--- src/rtl/mult_div_unit.sv ---
// mult_div_unit: iterative RISC-V M-extension unit, radix-2 shift-add multiply and restoring divide.
// Optional feature macro: MULDIV_EARLY_OUT_EN lets divide-by-zero and signed overflow skip the iteration.
module mult_div_unit #(
  parameter int parallelism = 32
) (
  input  logic                   clk,
  input  logic                   rst_n,
  input  logic [2:0]             opCode,
  input  logic                   valid,
  input  logic [parallelism-1:0] lOp,
  input  logic [parallelism-1:0] rOp,
  output logic [parallelism-1:0] result,
  output logic                   done,
  output logic                   divByZero,
  output logic                   divOverflow
);
  localparam int W = parallelism;
  localparam int CW = $clog2(W);
  typedef enum logic [1:0] {IDLE, CALC, FIN} state_t;
  state_t state, state_nx;
  logic [2:0] op;
  logic neg, dz, ov;
  logic [W-1:0] a, l_raw;
  logic [2*W-1:0] acc, acc_nx, prod;
  logic [CW-1:0] cnt;
  logic start, l_sgn, r_sgn, neg_l, neg_r, cap_dz, cap_ov, special;
  logic [W-1:0] l_mag, r_mag, quo, rem, fin_res;
  logic [W:0] msum, dshift, ddiff;
  // a new op is accepted only in IDLE and never in the cycle done is shown
  assign start = (state == IDLE) && valid && !done;
  assign l_sgn = (opCode == 3'b001) || (opCode == 3'b010) || (opCode == 3'b100) || (opCode == 3'b110);
  assign r_sgn = (opCode == 3'b001) || (opCode == 3'b100) || (opCode == 3'b110);
  assign neg_l = l_sgn && lOp[W-1];
  assign neg_r = r_sgn && rOp[W-1];
  assign l_mag = neg_l ? -lOp : lOp;
  assign r_mag = neg_r ? -rOp : rOp;
  assign cap_dz = opCode[2] && (rOp == '0);
  assign cap_ov = opCode[2] && !opCode[0] && (lOp == {1'b1, {(W-1){1'b0}}}) && (rOp == '1);
`ifdef MULDIV_EARLY_OUT_EN
  assign special = cap_dz || cap_ov;
`else
  assign special = 1'b0;
`endif
  // multiply step: add multiplicand into the high half when the low bit is set, then shift right
  assign msum = {1'b0, acc[2*W-1:W]} + (acc[0] ? {1'b0, a} : '0);
  // divide step: shift the next dividend bit into the remainder and try subtracting the divisor
  assign dshift = acc[2*W-1:W-1];
  assign ddiff = dshift - {1'b0, a};
  assign acc_nx = op[2] ? (ddiff[W] ? {dshift[W-1:0], acc[W-2:0], 1'b0} : {ddiff[W-1:0], acc[W-2:0], 1'b1})
                        : {msum, acc[W-1:1]};
  // sign fix and special-case override applied while in FIN
  assign prod = neg ? -acc : acc;
  assign quo = neg ? -acc[W-1:0] : acc[W-1:0];
  assign rem = neg ? -acc[2*W-1:W] : acc[2*W-1:W];
  assign fin_res = !op[2] ? ((op[1:0] == 2'b00) ? prod[W-1:0] : prod[2*W-1:W]) :
                   dz ? (op[1] ? l_raw : '1) :
                   ov ? (op[1] ? '0 : {1'b1, {(W-1){1'b0}}}) :
                   op[1] ? rem : quo;
  // state register
  always_ff @(posedge clk or negedge rst_n)
    if (!rst_n) state <= IDLE;
    else state <= state_nx;
  // next state: IDLE -> CALC (or FIN on early-out) -> FIN -> IDLE
  always_comb begin
    state_nx = state;
    if (state == IDLE) state_nx = start ? (special ? FIN : CALC) : IDLE;
    else if (state == CALC) state_nx = (cnt == '0) ? FIN : CALC;
    else state_nx = IDLE;
  end
  // operand capture, iteration and result/flag registers
  always_ff @(posedge clk or negedge rst_n)
    if (!rst_n) begin
      op <= '0;
      neg <= 1'b0;
      dz <= 1'b0;
      ov <= 1'b0;
      a <= '0;
      l_raw <= '0;
      acc <= '0;
      cnt <= '0;
      result <= '0;
      divByZero <= 1'b0;
      divOverflow <= 1'b0;
    end else if (start) begin
      op <= opCode;
      neg <= (opCode[2] && opCode[1]) ? neg_l : (neg_l ^ neg_r);
      dz <= cap_dz;
      ov <= cap_ov;
      a <= opCode[2] ? r_mag : l_mag;
      l_raw <= lOp;
      acc <= {{W{1'b0}}, opCode[2] ? l_mag : r_mag};
      cnt <= CW'(W - 1);
      divByZero <= 1'b0;
      divOverflow <= 1'b0;
    end else if (state == CALC) begin
      acc <= acc_nx;
      cnt <= cnt - CW'(1);
    end else if (state == FIN) begin
      result <= fin_res;
      divByZero <= dz;
      divOverflow <= ov;
    end
  // done is a one-cycle pulse following the FIN cycle
  always_ff @(posedge clk or negedge rst_n)
    if (!rst_n) done <= 1'b0;
    else done <= (state == FIN);
endmodule

--- config.mk ---
export PLATFORM = ihp-sg13g2
export DESIGN_NAME = mult_div_unit
export DESIGN_NICKNAME = d
export VERILOG_FILES = /design/src/rtl/mult_div_unit.sv
export SDC_FILE = /design/constraint.sdc
export NUM_CORES = 1
export LEC_CHECK = 0
export BUFFER_PORTS_ARGS = -buffer_cell sg13g2_buf_2
export CAP_MARGIN = 30
export CORE_ASPECT_RATIO = 0.75
export CORE_UTILIZATION = 43
export DETAILED_ROUTE_END_ITERATION = 10
export GPL_TIMING_DRIVEN = 0
export PLACE_DENSITY = 0.7
export SKIP_LAST_GASP = 1
export SLEW_MARGIN = 10
export SYNTH_ARGS = -nofsm -noshare
export SYNTH_HDL_FRONTEND = slang
export SYNTH_SLANG_ARGS = --single-unit
export TNS_END_PERCENT = 50
--- constraint.sdc ---
create_clock -name clk -period 3.1 [get_ports clk]
set_input_delay 0.31 -clock clk [delete_from_list [all_inputs] [get_ports clk]]
set_output_delay 0.31 -clock clk [all_outputs]
set_load 0.02 [all_outputs]
### Word level (Yosys, flattened, before mapping)

Index checks and enable logic that the tools add are counted.

* add/subtract/negate cells: 8
* eq/ne operators: 9
* muxes and demuxes: 32
* bitwise logic cells: 3
* reductions and logical operators: 24

Operators by type and width (number)
* $mux W32: 14
* $mux W64: 5
* $neg A32 Y32: 4
* $eq A32 B32 Y1 const B: 2
* $neg A64 Y64: 1
* $add A32 B32 Y33: 1
* $sub A33 B32 Y33: 1
* $logic_not A32 Y1: 1
* $mux W5: 2
* $logic_and A1 B1 Y1: 9
* $mux W1: 8
* $eq A3 B3 Y1 const B: 2
* $mux W2: 3
* $logic_not A5 Y1: 1
* $logic_or A1 B1 Y1: 5
* $sub A5 B1 Y5 const B: 1
* $logic_not A2 Y1: 2
* $reduce_bool A2 Y1: 2
* $eq A3 B1 Y1 const B: 1
* $eq A3 B2 Y1 const B: 1
* $reduce_and A3 Y1: 1
* $eq A2 B1 Y1 const B: 1
* $eq A2 B2 Y1 const B: 1
* $logic_not A1 Y1: 2
* 4 further kinds: 5

* flip-flop bits (word level): 176
* input bits: 70
* output and inout port bits: 35
* logic and storage cells: 89

### Longest topological paths before layout

Gate-level depths: netlist of the first run.

* depth after elaboration: 8
* gate-level depth with buffers: 21
* mapped depth without buffers: 14

### Worst setup path after synthesis of the first run

Ideal clock, no wire load.

* kind: register to register
* from: register a[1]
* to: register acc[41]
* setup time: 132 ps
* data arrival time: 2370 ps
* data required time: 2968 ps
* path slack: 598 ps
* stages on the path, launching flop included: 22
* buffers on the path: 7
* clock period less this slack: 2502 ps
* cell sequence: dfrbpq_1 > buf_16 > nand2b_2 > a221oi_1 > o21ai_1 > buf_2 > a21oi_2 > nor4_1 > a221oi_1 > buf_2 > a21oi_2 > o21ai_1 > and3_1 > buf_8 > a21o_1 > a221oi_1 > buf_4 > or3_1 > buf_4 > buf_16 > a221oi_1 > nand4_1

* longest elaborated chain between the ends: 5
* elaborated cells on any way between the ends: 7
* those cells by class: add/sub (2); mux (5)

Ends and longest elaborated chain
* start, declared: line 23 `logic [W-1:0] a, l_raw;`
* start signal, assigned: line 89 `a <= opCode[2] ? r_mag : l_mag;`
* $sub A33 B32 Y33 or $mux W32 (tied branches): line 48, 45
* $mux W64 or $add A32 B32 Y33 (tied branches): line 49, 45
* $mux W64 *: line 49 `assign acc_nx = op[2] ? (ddiff[W] ? {dshift[W-1:0], acc[W-2:0], 1'b0} : {ddiff[W-1:0], acc[W-2:0], 1'b1})`
* $mux W64 *: line 95 `end else if (state == CALC) begin`
* $mux W64 *: line 84 `end else if (start) begin`
* end signal, assigned: line 91 `acc <= {{W{1'b0}}, opCode[2] ? l_mag : r_mag};`
* end signal, assigned: line 96 `acc <= acc_nx;`
* end, declared: line 24 `logic [2*W-1:0] acc, acc_nx, prod;`

Every way passes the cells marked *; elsewhere a longest branch is shown, timed or not. The select of a mux whose other input is x is not followed.
A chain may end at the register's enable or synchronous reset.

### Final worst setup path of the first run

* from: register acc[0]
* to: register acc[57]

* longest elaborated chain between the ends: 5

Ends and longest elaborated chain
* $mux W32: line 45 `assign msum = {1'b0, acc[2*W-1:W]} + (acc[0] ? {1'b0, a} : '0);`
* $add A32 B32 Y33: line 45
* $mux W64: line 49
* $mux W64: line 95
* $mux W64: line 84

Every way passes these cells. The select of a mux whose other input is x is not followed.

==> results.ini, run 1 <==
[outcome]
status = complete, but fails checks
failed_checks = max-fanout violations

[clock_network]
clk_latency_ns = 0.31
numCtsBuffers = 49
cts_max_level = 5
cts.path.max_buffers = 3
cts_tree = done
ctsRootBufferMaster = buf_16
cts.sinks = 176
clkSlewWorstSetupHoldPaths_ns = 0.02

[placed_design]
dpl_cell_area_mm2 = 0.0327
gp_congestion = 0.636
dp_hpwl_um = 90300
io_buffers = 77

[global_route]
grtUsageTotal_pct = 15.3
overflow = 0
grt_max_degree = 17
grt_pass1_wl_um = 154000
antenna_found_initial = 0
grt_pass1_vias = 19100

[worst_setup_path]
startpoint = acc[0]
cp.required_ns = 3.23
crit_path_max_fanout = 8
critPathKind = reg -> reg
r2r_cells = 18
rr_startpoint = acc[0]
critPathCaptureType = flop
arrival_ns = 3.19
worstSetupStartpointType = flop

[timing]
worstMarginPinSlew_ns = 0.418
drv_fanout = 1
finalSetupViolCount = 0
slew_headroom_pct = 83.3
hold_viol = 0
fin_skew_ns = 0.0127
drv_slew = 0
fin_crit_ns = 3.06
fin_crit_sh_pct = 98.8
fmax_mhz = 326
rsz0062_at_grt = yes

[routing]
drt_iter0_markers = 2061
ant_nets = 0
dr.pass1.iters = 5
drt-total-wl_um = 109000
viasPerCell = 7.16
wl_per_cell_um = 38.5
drc = 0
vias = 20300

[power_and_ir_drop]
vdd_drop_max_v = 0.0174
power.leakage_nw = 2320
p_switching_mw = 8.24
total_power_mw = 19.1
internal_power_mw = 10.9
p_per_area_mw_per_mm2 = 535
clock_power_share_pct = 17.2
comb_power_share_pct = 57.8
pwr-share-seq_pct = 25.0
swShare_pct = 43.1

[floorplan]
dieHeight_um = 266
nWellTaps = 0
core-area_mm2 = 0.0698
core.rowCount = 60
die_w_um = 343
ioPinCount = 105
dieArea_mm2 = 0.0912
initial_core_util_pct = 43.8

[layout]
design_area_mm2 = 0.0357
syn2layout_area_growth_pct = 16.8
fin_nets = 2889
n_antenna_cell = 0
drive_gt1_share_pct = 9.32

[logic_synthesis]
synth_seq_cells = 176
synth_seq_area_share_pct = 28.2
avgSynthCellArea_um2 = 12.4
synth_ff_type = dfrbpq_1
synth_area_leaders = dfrbpq_1 (28%), o21ai_1 (10%), xnor2_1 (8.6%)
yosysMostFrequentCell = o21ai_1
netlist_area_mm2 = 0.0306
synth.distinct_cells = 36
synth_fp_nets = 2527
synth_common_cells = o21ai_1 (350), nand2_1 (322), buf_1 (257), nor2_1 (194), xnor2_1 (182)
synth_top_area_share_pct = 28.2
syn_inst = 2457
ys_warn_count = 1
synth_top_cell_by_area = dfrbpq_1

[min_path]
hold_depth = 2
hp-class = in -> reg
worstHoldStart = lOp[1]

[flow_run]
maxCapViolations = 0

logic make-up after synthesis:
family	Yosys count	synth area share, %
DFF	176	28.2
and+or+nand+nor	925	26.0
buffers and inverters	399	9.94
xor gates and xnor gates	249	11.8
AOI/OAI and AO/OA	666	21.5
muxes	42	2.49
cell type report:
type,count,area [um^2]
multi-input cells,1882,19100
fillers,4170,34000
clock buffers,49,2220
inverters,86,492
repair buffers,315,2680
plain buffers,309,2550
flip-flops and latches,176,8630
clock inverters,16,87.1
layer usage:
metal,track usage (%),routed length [um]
Metal5,2.08,5240
Metal4,1.35,9750
Metal3,27.9,53500
Metal2,29.7,40700
worst max-delay path, cell delays in order (launching register included):
cell	delay, ns
dfrbpq_1	0.17
buf_4	0.13
buf_2	0.10
buf_2	0.14
buf_2	0.14
buf_4	0.16
buf_2	0.14
buf_4	0.15
buf_2	0.15
buf_4	0.18
buf_2	0.17
buf_4	0.18
buf_1	0.15
buf_4	0.17
buf_2	0.15
buf_4	0.18
a21oi_1	0.09
o21ai_1	0.11
nand4_1	0.19
registers in the layout, summed over array words and instances, names as in the netlist:
register,count
acc,64
cnt,5
result,32
divOverflow,1
dz,1
neg,1
ov,1
divByZero,1
op,3
a,32
l_raw,32
done,1
state,2
cell usage in the layout (no fill, tap or decap), types with 3 or more instances in the layout:
cell type	count
buf_1	451
o21ai_1	350
nand2_1	322
nor2_1	194
xnor2_1	182
dfrbpq_1	174
a21oi_1	158
buf_2	134
inv_1	99
a22oi_1	73
nand3_1	67
xor2_1	67
a221oi_1	53
nand2b_1	52
buf_16	52
and2_1	44
mux2_1	42
nor4_1	39
nor3_1	39
or2_1	36
buf_4	27
nand4_1	27
a21o_1	26
nor2b_1	22
or4_1	18
nor4_2	18
nand3b_1	11
and3_1	10
or3_1	10
buf_8	9
nor3_2	7
a21oi_2	6
nand2b_2	4
and4_1	3
stage by stage:
step | utilization (%) | TNS (ns) | setup WS [ns] | instances | hold WS [ns]
finish | 51.2 | 0 | 0.0362 | 2833 | 0.232
global route | 51.2 | -0.657 | -0.0597 | 2833 | 0.183
CTS | 50.4 | -0.0252 | -0.0151 | 2802 | 0.183
detailed placement | 46.9 | -18.11 | -1.19 | 2730 | 0.277
global placement | 44.8 | -0.657 | -0.190 | 2534 | 0.266
floorplan | - | 0 | 0.598 | 2457 | 0.252
worst paths after layout:
path	endpoint	slack, ns
setup / recovery	acc[57]	0.04
hold / removal	l_raw[1]	0.23
setup reg to reg	acc[57]	0.04
hold reg to reg	state[1]	0.29
max in group asynchronous	l_raw[13]	1.78
min in group asynchronous	result[16]	0.39
power groups by stage:
stage	Sequential, mW	Combinational, mW	Clock (mW)
3_3_place_gp	4.81	9.16	0
6_report	4.78	11.1	3.29
5_1_grt	4.84	11.6	3.38
3_5_place_dp	4.80	9.99	0
2_1_floorplan	4.70	6.80	0
4_1_cts	4.78	10.2	3.27
repair_timing:
action | CTS | global route
pin swaps | 6 | 29
gates cloned | 0 | 0
resized for setup | 33 | 56
hold buffers | 0 | 0
setup buffers | 7 | 35
setup endpoints to repair | 50 | 48
No activity file was read; power rests on OpenSTA's default activity.
==> run 2: changes to the inputs <==
ABC_AREA = 1   (was not set)
ABC_CLOCK_PERIOD_IN_PS = 3100   (was not set)
RECOVER_POWER = 50   (was not set)
==> run 2 against run 1 <==
Net effect:
- the run ends with max-fanout violations, negative setup slack unresolved
- clock-buffer cell count stayed put
- fmax fell by 24%
- critical path type unchanged
- final cell count up 6.0%
- register-to-register slack lost 0.96 ns
- flip-flop and latch count unchanged
- largest power group unchanged
- clock power about the same
- via count is 2.1% higher
- power up 8.7%
==> results.ini, run 2 <==
[clock_network]
clk_latency_ns = 0.31  ; about the same
ctsRootBufferMaster = buf_16
cts_hold_buf = 0  ; unchanged
cts.sinks = 176  ; unchanged
clkSlewWorstSetupHoldPaths_ns = 0.02  ; about the same
cts_tree = done
numCtsBuffers = 49  ; unchanged
cts.path.max_buffers = 3  ; unchanged
cts_max_level = 5  ; unchanged

[layout]
n_antenna_cell = 0  ; unchanged
fillers = 3696  ; -11%
design_area_mm2 = 0.0360  ; +0.71%
final_common_cell = buf_1
largest_reg_flops = 64  ; unchanged
top_register = acc
syn2layout_area_growth_pct = 28.2
fin_nets = 3059  ; +5.9%
mostFrequentLayoutCells = buf_1 (641), nand2_1 (302), o21ai_1 (302)
drive_gt1_share_pct = 12.2  ; +2.8 points

[power_and_ir_drop]
power.leakage_nw = 2020  ; -13%
p_per_area_mw_per_mm2 = 578  ; +7.9%
internal_power_mw = 11.8  ; +8.7%
comb_power_share_pct = 59.8  ; +2.0 points
pwr-share-seq_pct = 24.4  ; -0.6 points
vdd_drop_max_v = 0.0166  ; -4.6%
clock_power_share_pct = 15.8  ; -1.4 points
swShare_pct = 43.1  ; about the same
p_switching_mw = 8.95  ; +8.7%
total_power_mw = 20.8  ; +8.7%

[global_route]
grt_max_degree = 17  ; unchanged
grt_pass1_wl_um = 144000  ; -6.8%
antenna_found_initial = 0  ; unchanged
grtUsageTotal_pct = 15.3  ; +0.049 points
grt_pass1_vias = 18800  ; -1.9%
overflow = 0  ; unchanged

[logic_synthesis]
syn_inst = 2361  ; -3.9%
yosysMostFrequentCell = nand2_1
synth_top_cell_by_area = dfrbpq_1
synth_area_leaders = dfrbpq_1 (31%), o21ai_1 (9.8%), nand2_1 (9.6%)
netlist_area_mm2 = 0.0281  ; -8.2%
synth_common_cells = nand2_1 (371), o21ai_1 (302), inv_1 (235), a21oi_1 (203), nand3_1 (192)
ys_warn_count = 1  ; unchanged
avgSynthCellArea_um2 = 11.9  ; -4.5%
synth_ff_type = dfrbpq_1
synth_fp_nets = 2431  ; -3.8%
synth_top_area_share_pct = 30.7  ; +2.5 points
synth_seq_area_share_pct = 30.7  ; +2.5 points
synth_seq_cells = 176  ; unchanged
synth.distinct_cells = 36  ; unchanged

[worst_setup_path]
cpMostUsedCell = nor2_2
worstSetupStartpointType = flop
cp.required_ns = 3.26  ; +0.03 ns
arrival_ns = 4.19  ; +1.00 ns
crit_path_max_fanout = 5  ; -3
critPathKind = reg -> reg
critPathCaptureType = flop
r2r_cells = 39  ; +21
max_stage_delay_ns = 0.21  ; +0.02 ns
slowest_stage = nand3_1

[placed_design]
gp_congestion = 0.638  ; +0.36%
pre_cts_slack_ns = -1.25  ; -0.0613 ns
dpl_cell_area_mm2 = 0.0301  ; -7.8%
dp_hpwl_um = 81600  ; -9.6%
io_buffers = 98  ; +27%

[floorplan]
nWellTaps = 0  ; unchanged
ioPinCount = 105  ; unchanged
dieArea_mm2 = 0.0846  ; -7.3%
core-area_mm2 = 0.0646  ; -7.4%
initial_core_util_pct = 43.4  ; -0.38 points
dieHeight_um = 256  ; -3.6%
die_w_um = 330  ; -3.8%
core.rowCount = 58  ; -3.3%

[timing]
setup_tns_ns = -49.01  ; -49.01 ns
fin_crit_sh_pct = 130  ; +31 points
finalSetupViolCount = 79  ; +79
hold_viol = 0  ; unchanged
fmax_mhz = 248  ; -24%
drv_fanout = 1  ; unchanged
worstMarginPinSlew_ns = 0.466  ; +0.0478 ns
rsz0062_at_grt = yes
fin_crit_ns = 4.03  ; +0.963 ns
slew_headroom_pct = 81.4  ; -1.9 points
layout_setup_ws_ns = -0.927  ; -0.963 ns
drv_slew = 0  ; unchanged
fin_skew_ns = 0.0274  ; +0.0147 ns

[min_path]
hp-class = in -> reg
hold_depth = 3  ; +1

[routing]
vias = 20700  ; +2.1%
drt-total-wl_um = 106000  ; -2.9%
wl_per_cell_um = 35.3  ; -8.4%
viasPerCell = 6.90  ; -3.7%
drc = 0  ; unchanged
dr.pass1.iters = 5  ; unchanged
ant_nets = 0  ; unchanged
drt_iter0_markers = 2232  ; +8.3%

[flow_run]
maxCapViolations = 0  ; unchanged

[outcome]
status = complete, but fails checks
failed_checks = max-fanout violations, negative setup slack

-- run 2: cell count changes in the layout (fill, tap and decap cells not counted), sizes merged, moves of 51 or more --
cell,previous run,this run
nand3,67,192
nand2,322,378
xnor2,182,95
nor4,57,6
inv,102,267
buf,673,828
-- run 2: per-layer routing --
layer / global-route usage (%) / vias up / wire length (um)
Metal1: - / 9262 / -
Metal2: 29.7 / 9258 / 38500
Metal3: 27.6 / 1938 / 49600
Metal4: 1.41 / 257 / 12100
Metal5: 2.50 / - / 5750
-- run 2: timing repair --
item / CTS / global route
setup buffers: 185 / 182
resized for setup: 51 / 159
pin swaps: 12 / 73
setup endpoints to repair: 80 / 87
-- run 2: layout make-up --
type	instances	area (um^2)	area share (%)
Inverter	251	1500	4.18
Clock buffer	49	2220	6.18
Buffer	202	2090	5.81
Clock inverter	16	87.1	0.242
Multi-Input combinational cell	1731	16600	46.1
Timing Repair Buffer	578	4860	13.5
Sequential cell	176	8630	24.0
-- run 2: power by group through the flow --
| stage | Clock [mW] | Sequential (mW) | Combinational, mW |
|---|---|---|---|
| global route | 3.39 | 5.13 | 13.1 |
| detailed placement | 0 | 5.06 | 9.29 |
| floorplan | 0 | 4.96 | 6.23 |
| CTS | 3.27 | 5.06 | 10.2 |
| finish | 3.28 | 5.07 | 12.4 |
| global placement | 0 | 5.07 | 8.56 |
-- run 2: cell families after synthesis --
logic type,synth area share (%)
and+or+nand+nor,28.5
xor gates and xnor gates,6.31
AOI/OAI and AO/OA,21.6
muxes,1.10
DFF,30.7
buffers and inverters,11.7
-- run 2: critical path: cells and delay by family (launching register included) --
| family | cells | cell delay, ns |
|---|---|---|
| flops | 1 | 0.19 |
| compound gates | 2 | 0.26 |
| simple gates | 30 | 3.03 |
| buf+inv | 7 | 0.41 |
-- run 2: stage by stage --
stage               cells  hold slack, ns  utilization (%)
detailed placement   2618           0.291             46.6
CTS                  2867           0.156             52.6
global placement     2459           0.271             44.9
global route         3003           0.149             55.7
finish               3003           0.217             55.7
floorplan            2361           0.253                -
-- run 2: path summary, 6_finish.rpt --
check                               start          to  slack, ns
worst max-delay path               acc[2]  result[13]      -0.93
worst max register to register     acc[2]  result[13]      -0.93
max in group asynchronous           rst_n     acc[13]       1.55
min in group asynchronous           rst_n     acc[30]       0.64
worst min register to register  result[7]   result[7]       0.30
worst min-delay path               lOp[8]    l_raw[8]       0.22
==> run 3: changes to the inputs <==
ABC_AREA = not set   (was 1)
==> run 3 against run 2 <==
Net effect:
- the flow finishes with violations (max-fanout violations)
- first-iteration DRC count shrank 2.4%
- critical endpoint is now acc[57]
- flip-flop and latch count unchanged
- sequential power fell by 5.5%
- combinational power fell by 11%
==> results.ini, run 3 (synthesized netlist as in run 1, its figures left out) <==
[power_and_ir_drop]
comb_power_share_pct = 57.7  ; -2.1 points
power.leakage_nw = 2320  ; +15%
internal_power_mw = 10.9  ; -8.1%
swShare_pct = 43.1  ; +0.058 points
vdd_drop_max_v = 0.0174  ; +4.8%
pwr-share-seq_pct = 25.1  ; +0.7 points
p_per_area_mw_per_mm2 = 536  ; -7.2%
p_switching_mw = 8.24  ; -7.9%
clock_power_share_pct = 17.3  ; +1.5 points

[placed_design]
place_inst = 2730  ; +4.3%
pre_cts_slack_ns = -1.19  ; +0.0613 ns
io_buffers = 77  ; -21%
dp_hpwl_um = 90300  ; +11%
gp_congestion = 0.636  ; -0.36%
dpl_cell_area_mm2 = 0.0327  ; +8.5%

[floorplan]
core-area_mm2 = 0.0698  ; +8.0%
ioPinCount = 105  ; unchanged
dieHeight_um = 266  ; +3.8%
die_w_um = 343  ; +3.9%
initial_core_util_pct = 43.8  ; +0.38 points
core.rowCount = 60  ; +3.4%
dieArea_mm2 = 0.0912  ; +7.8%
nWellTaps = 0  ; unchanged

[routing]
wl_metal2_um = 40800  ; +5.9%
viasPerCell = 7.14  ; +3.5%
drt-total-wl_um = 109000  ; +3.2%
wl_metal3_um = 53900  ; +8.5%
drt_iter0_markers = 2179  ; -2.4%
wl_per_cell_um = 38.6  ; +9.4%
drc = 0  ; unchanged
metal4_length_um = 9820  ; -19%
ant_nets = 0  ; unchanged
vias = 20200  ; -2.4%
dr.pass1.iters = 5  ; unchanged

[timing]
worstMarginPinSlew_ns = 0.432  ; -0.0340 ns
finalSetupViolCount = 0  ; -100%
rsz0062_at_grt = yes
drv_fanout = 1  ; unchanged
fin_skew_ns = 0.0133  ; -0.0141 ns
fmax_mhz = 327  ; +32%
slew_headroom_pct = 82.8  ; +1.4 points
layout_setup_ws_ns = 0.0448  ; +0.972 ns
fin_crit_ns = 3.06  ; -0.972 ns
timing.hold.ws_ns = 0.233  ; +0.0157 ns
drv_slew = 0  ; unchanged
fin_crit_sh_pct = 98.6  ; -31 points
hold_viol = 0  ; unchanged

[layout]
fillers = 4177  ; +13%
regArea_mm2 = 0.00863  ; about the same
final_common_cell = buf_1
drive_gt1_share_pct = 8.05  ; -4.1 points
finalNonFillerCells = 2833  ; -5.7%
n_antenna_cell = 0  ; unchanged
design_area_mm2 = 0.0357  ; -0.89%
mostFrequentLayoutCells = buf_1 (487), o21ai_1 (350), nand2_1 (322)
top_register = acc
syn2layout_area_growth_pct = 16.6
fin_nets = 2889  ; -5.6%
largest_reg_flops = 64  ; unchanged
multiInputGateArea_mm2 = 0.0191  ; +15%

[worst_setup_path]
rr_startpoint = acc[0]
reg2reg_to = acc[57]
path_delay_family = buffers and inverters
critPathCaptureType = flop
regToRegSetupSlack_ns = 0.04  ; +0.97 ns
crit_path_max_fanout = 8  ; +3
arrival_ns = 3.18  ; -1.01 ns
cp.required_ns = 3.23  ; -0.03 ns
critPathKind = reg -> reg
path_cells = buf_4 > buf_2 > buf_2 > buf_2 > buf_4 > buf_2 > buf_4 > buf_2 > buf_4 > buf_2 > buf_4 > buf_1 > buf_4 > buf_2 > buf_4 > a21oi_1 > o21ai_1 > nand4_1
worstPathBufferInverterCount = 15  ; +8
max_stage_delay_ns = 0.19  ; -0.02 ns
slowest_stage = nand4_1
r2r_cells = 18  ; -54%
worstSetupStartpointType = flop

[clock_network]
cts_hold_buf = 0  ; unchanged
clkSlewWorstSetupHoldPaths_ns = 0.02  ; about the same
ctsRootBufferMaster = buf_16
cts.path.max_buffers = 3  ; unchanged
cts_tree = done
cts_max_level = 5  ; unchanged
clk_latency_ns = 0.31  ; about the same
cts.sinks = 176  ; unchanged
numCtsBuffers = 49  ; unchanged

[min_path]
hold_depth = 2  ; -1
hold_end = l_raw[1]
worstHoldStart = lOp[1]
hp-class = in -> reg

[global_route]
grt_pass1_wl_um = 154000  ; +7.3%
overflow = 0  ; unchanged
grt_pass1_vias = 19100  ; +1.9%
grt_max_degree = 17  ; unchanged
antenna_found_initial = 0  ; unchanged
grtUsageTotal_pct = 15.3  ; -0.049 points

[outcome]
failed_checks = max-fanout violations
status = complete, but fails checks

[flow_run]
maxCapViolations = 0  ; unchanged

[run 3: changes by cell type in the layout (fill, tap and decap cells not counted), sizes merged, moves of 25 or more]
cell / previous run / this run
mux2: 17 / 42
o21ai: 302 / 350
buf: 828 / 673
xnor2: 95 / 182
or2: 3 / 36
and2: 1 / 44
nand2: 378 / 322
nand3: 192 / 67
inv: 267 / 102
xor2: 27 / 67
nor4: 6 / 57
a21oi: 207 / 164
[run 3: how the worst max path moves through the flow]
stage / startpoint / end / slack (ns) / depth (start not counted)
floorplan: a[1] / acc[41] / 0.60 / 21
global placement: acc[0] / acc[57] / -0.19 / 11
detailed placement: acc[0] / acc[57] / -1.19 / 18
CTS: acc[33] / acc[57] / -0.02 / 21
global route: a[1] / acc[61] / -0.06 / 22
finish: acc[0] / acc[57] / 0.04 / 18
[run 3: final cells by class]
type / instances / area share (%)
clock inverter: 16 / 0.244
inverter: 86 / 1.38
sequential: 176 / 24.2
multi-input combinational: 1882 / 53.5
buffer: 309 / 7.14
clock buffer: 49 / 6.23
timing repair buffer: 315 / 7.34
[run 3: stage by stage]
step | total power, mW | utilization [%] | TNS [ns]
after floorplan | 11.5 | - | 0
after global placement | 14.0 | 44.8 | -0.657
after detailed placement | 14.8 | 46.9 | -18.11
after global routing | 19.8 | 51.1 | -0.657
final | 19.1 | 51.1 | 0
after CTS | 18.2 | 50.4 | -0.0252
[run 3: what timing repair did]
item,in CTS,in global routing
gates cloned,0,0
setup buffers,7,35
pin swaps,6,29
setup endpoints to repair,50,48
gates resized for setup,33,56
[run 3: power by group through the flow]
stage / clock network (mW) / registers [mW] / logic (mW)
floorplan: 0 / 4.70 / 6.80
global placement: 0 / 4.81 / 9.16
detailed placement: 0 / 4.80 / 9.99
CTS: 3.27 / 4.78 / 10.2
global route: 3.38 / 4.84 / 11.6
finish: 3.30 / 4.79 / 11.0
[run 3: layer usage]
layer   vias to the layer above  GRT usage [%]  part of all wire [%]
Metal2                     9319           29.7                    37
Metal4                      213           1.35                   9.0
Metal5                        -           2.08                   4.4
Metal3                     1489           27.9                    49
Metal1                     9201              -                     -
[run 3: worst reg2reg max path, stage by stage, from the launching register on]
cell	delay, ns
dfrbpq_1	0.17
buf_4	0.13
buf_2	0.10
buf_2	0.14
buf_2	0.14
buf_4	0.16
buf_2	0.15
buf_4	0.16
buf_2	0.15
buf_4	0.18
buf_2	0.17
buf_4	0.18
buf_1	0.15
buf_4	0.17
buf_2	0.16
buf_4	0.18
a21oi_1	0.10
o21ai_1	0.11
nand4_1	0.19
